==> src/rtl/exc_ctrl_pkg.sv <==
// ============================================================================
// Module      : exc_ctrl_pkg
// Description : Shared types and constants for the exception controller.
// Revision    : 1.0 - initial release
// ============================================================================
`default_nettype none

package exc_ctrl_pkg;

    typedef enum logic [1:0] {
        ST_IDLE   = 2'd0,
        ST_DRAIN  = 2'd1,
        ST_COMMIT = 2'd2,
        ST_REDIR  = 2'd3
    } state_t;

    typedef enum logic {
        KIND_EXC  = 1'b0,
        KIND_ERET = 1'b1
    } kind_t;

    localparam logic [4:0]  EXC_INT    = 5'd0;
    localparam logic [4:0]  EXC_ADEL   = 5'd4;
    localparam logic [4:0]  EXC_ADES   = 5'd5;
    localparam logic [4:0]  EXC_SYS    = 5'd8;
    localparam logic [4:0]  EXC_BP     = 5'd9;
    localparam logic [4:0]  EXC_RI     = 5'd10;
    localparam logic [4:0]  EXC_OV     = 5'd12;
    localparam logic [31:0] EXC_VECTOR = 32'hBFC0_0380;

    typedef struct packed {
        logic        we;
        logic        bd;
        logic        exl;
        logic [4:0]  exc;
        logic [31:0] epc;
        logic [31:0] bva;
    } reg_error;

    // Only address errors carry a meaningful bad virtual address.
    function automatic logic is_addr_exc(input logic [4:0] code);
        return (code == EXC_ADEL) || (code == EXC_ADES);
    endfunction

endpackage

`default_nettype wire

==> src/rtl/exc_ctrl.sv <==
// ============================================================================
// Module      : exc_ctrl
// Description : Precise exception / interrupt / ERET sequencer driving CP0.
// Revision    : 1.0 - initial release
// ============================================================================
`default_nettype none

module exc_ctrl
    import exc_ctrl_pkg::*;
(
    input  logic        clk,
    input  logic        rst,
    input  logic        exc_req,
    input  logic [4:0]  exc_code,
    input  logic [31:0] exc_pc,
    input  logic        exc_bd,
    input  logic [31:0] exc_bva,
    input  logic        eret_req,
    input  logic [7:0]  intr_vect,
    input  logic [31:0] int_pc,
    input  logic        int_bd,
    input  logic        mem_busy,
    output reg_error    cp0w,
    output logic        hold,
    output logic        flush,
    output logic        redir_valid,
    output logic [31:0] redir_pc
);

    state_t      r_state,   w_state_nxt;
    kind_t       r_kind,    w_kind_nxt;
    logic [4:0]  r_code,    w_code_nxt;
    logic [31:0] r_pc,      w_pc_nxt;
    logic        r_bd,      w_bd_nxt;
    logic [31:0] r_bva,     w_bva_nxt;

    logic        r_sh_exl;
    logic [4:0]  r_sh_code;
    logic [31:0] r_sh_epc;
    logic        r_sh_bd;
    logic [31:0] r_sh_bva;

    reg_error    r_cp0w,    w_cp0w_nxt;
    logic        r_hold,    w_hold_nxt;
    logic        r_redir,   w_redir_nxt;
    logic [31:0] r_rpc,     w_rpc_nxt;
    logic        w_win;

    always_comb begin
        w_state_nxt = r_state;
        w_kind_nxt  = r_kind;
        w_code_nxt  = r_code;
        w_pc_nxt    = r_pc;
        w_bd_nxt    = r_bd;
        w_bva_nxt   = r_bva;
        w_win       = 1'b0;
        case (r_state)
            ST_IDLE: begin
                if (exc_req) begin
                    w_win      = 1'b1;
                    w_kind_nxt = KIND_EXC;
                    w_code_nxt = exc_code;
                    w_pc_nxt   = exc_pc;
                    w_bd_nxt   = exc_bd;
                    w_bva_nxt  = exc_bva;
                end else if ((intr_vect != 8'd0) && !r_sh_exl) begin
                    w_win      = 1'b1;
                    w_kind_nxt = KIND_EXC;
                    w_code_nxt = EXC_INT;
                    w_pc_nxt   = int_pc;
                    w_bd_nxt   = int_bd;
                    w_bva_nxt  = r_sh_bva;
                end else if (eret_req) begin
                    w_win      = 1'b1;
                    w_kind_nxt = KIND_ERET;
                    w_code_nxt = 5'd0;
                    w_pc_nxt   = 32'd0;
                    w_bd_nxt   = 1'b0;
                    w_bva_nxt  = 32'd0;
                end
                if (w_win) begin
                    w_state_nxt = mem_busy ? ST_DRAIN : ST_COMMIT;
                end
            end
            ST_DRAIN:  if (!mem_busy) w_state_nxt = ST_COMMIT;
            ST_COMMIT: w_state_nxt = ST_REDIR;
            default:   w_state_nxt = ST_IDLE;
        endcase
    end

    // Outputs are computed one state ahead so they can be registered.
    always_comb begin
        w_cp0w_nxt  = '0;
        w_hold_nxt  = (w_state_nxt != ST_IDLE);
        w_redir_nxt = (w_state_nxt == ST_REDIR);
        w_rpc_nxt   = 32'd0;
        if (w_state_nxt == ST_COMMIT) begin
            w_cp0w_nxt.we = 1'b1;
            if (w_kind_nxt == KIND_ERET) begin
                w_cp0w_nxt.exl = 1'b0;
                w_cp0w_nxt.exc = r_sh_code;
                w_cp0w_nxt.epc = r_sh_epc;
                w_cp0w_nxt.bd  = r_sh_bd;
                w_cp0w_nxt.bva = r_sh_bva;
            end else begin
                w_cp0w_nxt.exl = 1'b1;
                w_cp0w_nxt.exc = w_code_nxt;
                w_cp0w_nxt.epc = r_sh_exl ? r_sh_epc : w_pc_nxt;
                w_cp0w_nxt.bd  = r_sh_exl ? r_sh_bd  : w_bd_nxt;
                w_cp0w_nxt.bva = is_addr_exc(w_code_nxt) ? w_bva_nxt : r_sh_bva;
            end
        end
        if (w_state_nxt == ST_REDIR) begin
            w_rpc_nxt = (w_kind_nxt == KIND_ERET) ? r_sh_epc : EXC_VECTOR;
        end
    end

    always_ff @(posedge clk) begin
        if (!rst) begin
            r_state   <= ST_IDLE;
            r_kind    <= KIND_EXC;
            r_code    <= 5'd0;
            r_pc      <= 32'd0;
            r_bd      <= 1'b0;
            r_bva     <= 32'd0;
            r_sh_exl  <= 1'b0;
            r_sh_code <= 5'd0;
            r_sh_epc  <= 32'd0;
            r_sh_bd   <= 1'b0;
            r_sh_bva  <= 32'd0;
            r_cp0w    <= '0;
            r_hold    <= 1'b0;
            r_redir   <= 1'b0;
            r_rpc     <= 32'd0;
        end else begin
            r_state <= w_state_nxt;
            r_kind  <= w_kind_nxt;
            r_code  <= w_code_nxt;
            r_pc    <= w_pc_nxt;
            r_bd    <= w_bd_nxt;
            r_bva   <= w_bva_nxt;
            if (r_cp0w.we) begin
                r_sh_exl  <= r_cp0w.exl;
                r_sh_code <= r_cp0w.exc;
                r_sh_epc  <= r_cp0w.epc;
                r_sh_bd   <= r_cp0w.bd;
                r_sh_bva  <= r_cp0w.bva;
            end
            r_cp0w  <= w_cp0w_nxt;
            r_hold  <= w_hold_nxt;
            r_redir <= w_redir_nxt;
            r_rpc   <= w_rpc_nxt;
        end
    end

    assign cp0w        = r_cp0w;
    assign hold        = r_hold;
    assign flush       = r_redir;
    assign redir_valid = r_redir;
    assign redir_pc    = r_rpc;

endmodule

`default_nettype wire

==> config.mk <==
export PLATFORM = ihp-sg13g2
export DESIGN_NAME = exc_ctrl
export DESIGN_NICKNAME = d
export VERILOG_FILES = /design/src/rtl/exc_ctrl_pkg.sv /design/src/rtl/exc_ctrl.sv
export SDC_FILE = /design/constraint.sdc
export NUM_CORES = 1
export LEC_CHECK = 0
export BUFFER_PORTS_ARGS = -buffer_cell sg13g2_buf_4
export CORE_MARGIN = 20
export CORE_UTILIZATION = 40
export DETAILED_ROUTE_END_ITERATION = 10
export GPL_TIMING_DRIVEN = 1
export PLACE_DENSITY = 0.65
export SLEW_MARGIN = 5
export SYNTH_ARGS = -nofsm -noshare
export SYNTH_HDL_FRONTEND = slang
export SYNTH_SLANG_ARGS = --single-unit
==> constraint.sdc <==
create_clock -name clk -period 3.1 [get_ports clk]
set_input_delay 0.465 -clock clk [delete_from_list [all_inputs] [get_ports clk]]
set_output_delay 0.465 -clock clk [all_outputs]
set_load 0.02 [all_outputs]
==> flow_summary.json <==
{
  "worst_r2r_startpoint": "r_state[0]",
  "num-fill-cells": 2828,
  "setup.worst_path.class": "input port to flip-flop",
  "tritoncts": "done",
  "hold_path_class": "flip-flop to flip-flop",
  "crit_slowest_cell": "sg13g2_a221oi_1",
  "layout.area.seq_sq_um": 12200,
  "synthDominantCellAreaShare_pct": 59.2,
  "fin_total_pwr_mw": 7.96,
  "final_min_period_over_clock_period_pct": 72.0,
  "report.final.slew_viol_count": 0,
  "cts_buffers": 41,
  "coreArea_sq_um": 50600,
  "initial_utilization_pct": 40.8,
  "multiInputGateArea_sq_um": 7280,
  "critPathMaxStageDelay_ps": 490,
  "critical_path.reg2reg.endpoint": "cp0w[8]",
  "fin_hold_viols": 0,
  "setup.worst_path.start_class": "input port",
  "critical_path_arrival_ps": 2370,
  "fin_area_sq_um": 27400,
  "drc": 0,
  "grtUsageTotal_pct": 8.11,
  "syn_area_per_cell_sq_um": 17.8,
  "cts.clk_slew.worst_paths_ps": 20,
  "fmax_mhz": 448,
  "synth_area_sq_um": 20700,
  "pwr_density_cell_nw_per_um2": 291,
  "run_status": "finished clean",
  "tap_cells": 0,
  "post_dp_hpwl_um": 35900,
  "syn-instance-count": 1164,
  "rsz_0062_raised_after_global_routing": "no",
  "crit_path_end_kind": "flip-flop",
  "antenna_violating_nets_post_route": 0,
  "cts.root.buffer_cell": "sg13g2_buf_8",
  "crit_fanout": 8,
  "via_count_of_the_first_global_routing_pass": 9535,
  "required_ps": 3240,
  "drive_above_1_share_pct": 15.8,
  "worst_path_dominant_cell_family": "simple AND/OR/NAND/NOR gates",
  "timing_worst_slew_pin_value_ps": 584,
  "min_path_cells": 1,
  "max_cap_violations": 0,
  "dpl-instance-area_sq_um": 25600,
  "layoutNonFillerInstCount": 1700,
  "die_h_um": 267,
  "power.static_leakage_nw": 1620,
  "initial_antenna_violation_count": 0,
  "timing.critical_path.cells": "buf_4 > nor4_2 > and3_1 > o21ai_1 > a221oi_1 > nand2_2 > buf_1 > buf_1 > a221oi_1",
  "worstPathBufferInverterCount": 3,
  "clkLatencyLatePin_ps": 300,
  "synth_seq_cells": 250,
  "min_delay_worst_endpoint": "redir_pc[20]",
  "grt-ovfl-total": 0,
  "synth_cell_type_count": 29,
  "min-delay-start": "r_sh_epc[20]",
  "cts_setup_buffers": 0,
  "placementRows": 59,
  "finalSetupTns_ps": 0,
  "final_nets": 1817,
  "initialDrtViolationCount": 357,
  "cts.htree.levels": 3,
  "slew-limit-headroom_pct": 76.7,
  "synth_top_cells_by_area": "sg13g2_dfrbpq_1, sg13g2_nand2_1, sg13g2_and2_1",
  "synth_top_area_cell": "sg13g2_dfrbpq_1",
  "post_cts_hold_buffer_count": 0,
  "first_pass_iters": 4,
  "wl_per_cell_um": 26.1,
  "cts-resized-gates": 0,
  "synth.yosys.seq_area_share_pct": 59.2,
  "drt-total-wl_um": 44400,
  "layout-area-overhead-vs-synth_pct": 32.3,
  "grt_first_pass_wirelength_um": 67900,
  "gpl.final_weighted_congestion": 0.560,
  "clock_sink_count": 250,
  "die-width_um": 267,
  "synthFlopType": "sg13g2_dfrbpq_1",
  "grt_max_degree": 9,
  "port_buffers": 222,
  "die-area_sq_um": 71500,
  "irDropWorstVdd_mv": 11.3,
  "fanout_violations": 0,
  "detail_route.vias_per_cell": 5.26,
  "yosysWarnings": 1,
  "detailroute.via_count": 8949,
  "timing.clock.skew_ps": 10.5,
  "post-route-util_pct": 54.0,
  "min_period_ps": 2230,
  "diodes": 0,
  "r2r_setup_slack_ps": 970,
  "cts_max_path_buffers": 3,
  "ios": 223,
  "ff2ff_path_depth": 8,
  "place_inst": 1658,
  "setup_viol": 0
}
[synth_stat cells (2+ instances only)]
master           count
sg13g2_dfrbpq_1    250
sg13g2_nor4_2        2
sg13g2_nor2_1       40
sg13g2_nand2b_1     34
sg13g2_o21ai_1      86
sg13g2_nand2_1     182
sg13g2_nand3b_1      2
sg13g2_and2_1      130
sg13g2_or2_1         7
sg13g2_inv_1        48
sg13g2_buf_4         5
sg13g2_nand3_1      32
sg13g2_buf_2        20
sg13g2_buf_8         9
sg13g2_nor2b_1      41
sg13g2_and4_1       31
sg13g2_mux2_1       26
sg13g2_a22oi_1       5
sg13g2_buf_1        57
sg13g2_nor3_1       33
sg13g2_a221oi_1     35
sg13g2_a21oi_1      82
[area by class of cell]
cell class,count,area share [%]
multi-input cells,774,26.6
tie cells,250,6.63
clock buffers,42,6.25
repair buffers,336,14.8
inverters,48,0.955
flip-flops and latches,250,44.8
[sequential cells by signal, indices dropped and copies added, names as in the netlist, 2 cells and up]
name / count
r_sh_bva: 32
r_code: 5
redir_pc: 32
r_state: 2
r_bva: 32
r_sh_code: 5
r_sh_epc: 32
r_pc: 32
cp0w: 72
[layer usage]
metal   global-route usage, %  vias up  wire (um)  part of all wire, %
Metal1                      -     4900          -                    -
Metal2                   20.9     3942      25200                   57
Metal3                   12.4      107      18700                   42
Metal4                      0        0        483                  1.1
Metal5                      0        -          0                    0
[cells in the final DEF, fill, tap and decap left out]
cell type	n
sg13g2_a21o_1	1
sg13g2_a21oi_1	82
sg13g2_a21oi_2	1
sg13g2_a221oi_1	35
sg13g2_a22oi_1	5
sg13g2_and2_1	130
sg13g2_and3_1	1
sg13g2_and4_1	31
sg13g2_buf_1	114
sg13g2_buf_16	33
sg13g2_buf_4	222
sg13g2_buf_8	9
sg13g2_dfrbpq_1	250
sg13g2_inv_1	48
sg13g2_mux2_1	26
sg13g2_nand2_1	182
sg13g2_nand2_2	1
sg13g2_nand2b_1	34
sg13g2_nand3_1	32
sg13g2_nand3b_1	2
sg13g2_nor2_1	40
sg13g2_nor2_2	1
sg13g2_nor2b_1	41
sg13g2_nor3_1	33
sg13g2_nor4_2	2
sg13g2_o21ai_1	86
sg13g2_or2_1	7
sg13g2_or3_1	1
sg13g2_tiehi	250
[worst max-delay path by stage]
stage / start / endpoint / depth (start not counted)
global route: r_state[0] / cp0w[2] / 8
floorplan: exc_req / cp0w[10] / 10
detailed placement: intr_vect[2] / cp0w[2] / 9
finish: intr_vect[2] / cp0w[8] / 9
global placement: intr_vect[2] / cp0w[3] / 9
CTS: intr_vect[2] / cp0w[2] / 9
[report_power, final]
group,internal [mW],switching [mW]
Combinational,0.301,0.396
Clock,1.76,0.932
Sequential,4.53,0.0381
[cell families after synthesis]
| family | Yosys count | synth area share [%] |
|---|---|---|
| AOI/OAI and AO/OA | 210 | 10.2 |
| buffers and inverters | 139 | 5.52 |
| DFF | 250 | 59.2 |
| muxes | 26 | 2.28 |
| other | 1 | 0.0351 |
| and+or+nand+nor | 538 | 22.7 |
[metrics by stage]
stage | setup slack (ps) | hold slack, ps
after floorplan | 1490 | 266
after global placement | 686 | 278
after detailed placement | 601 | 278
after CTS | 916 | 286
after global routing | 744 | 296
final | 867 | 282
No activity file was read; power rests on OpenSTA's default activity.
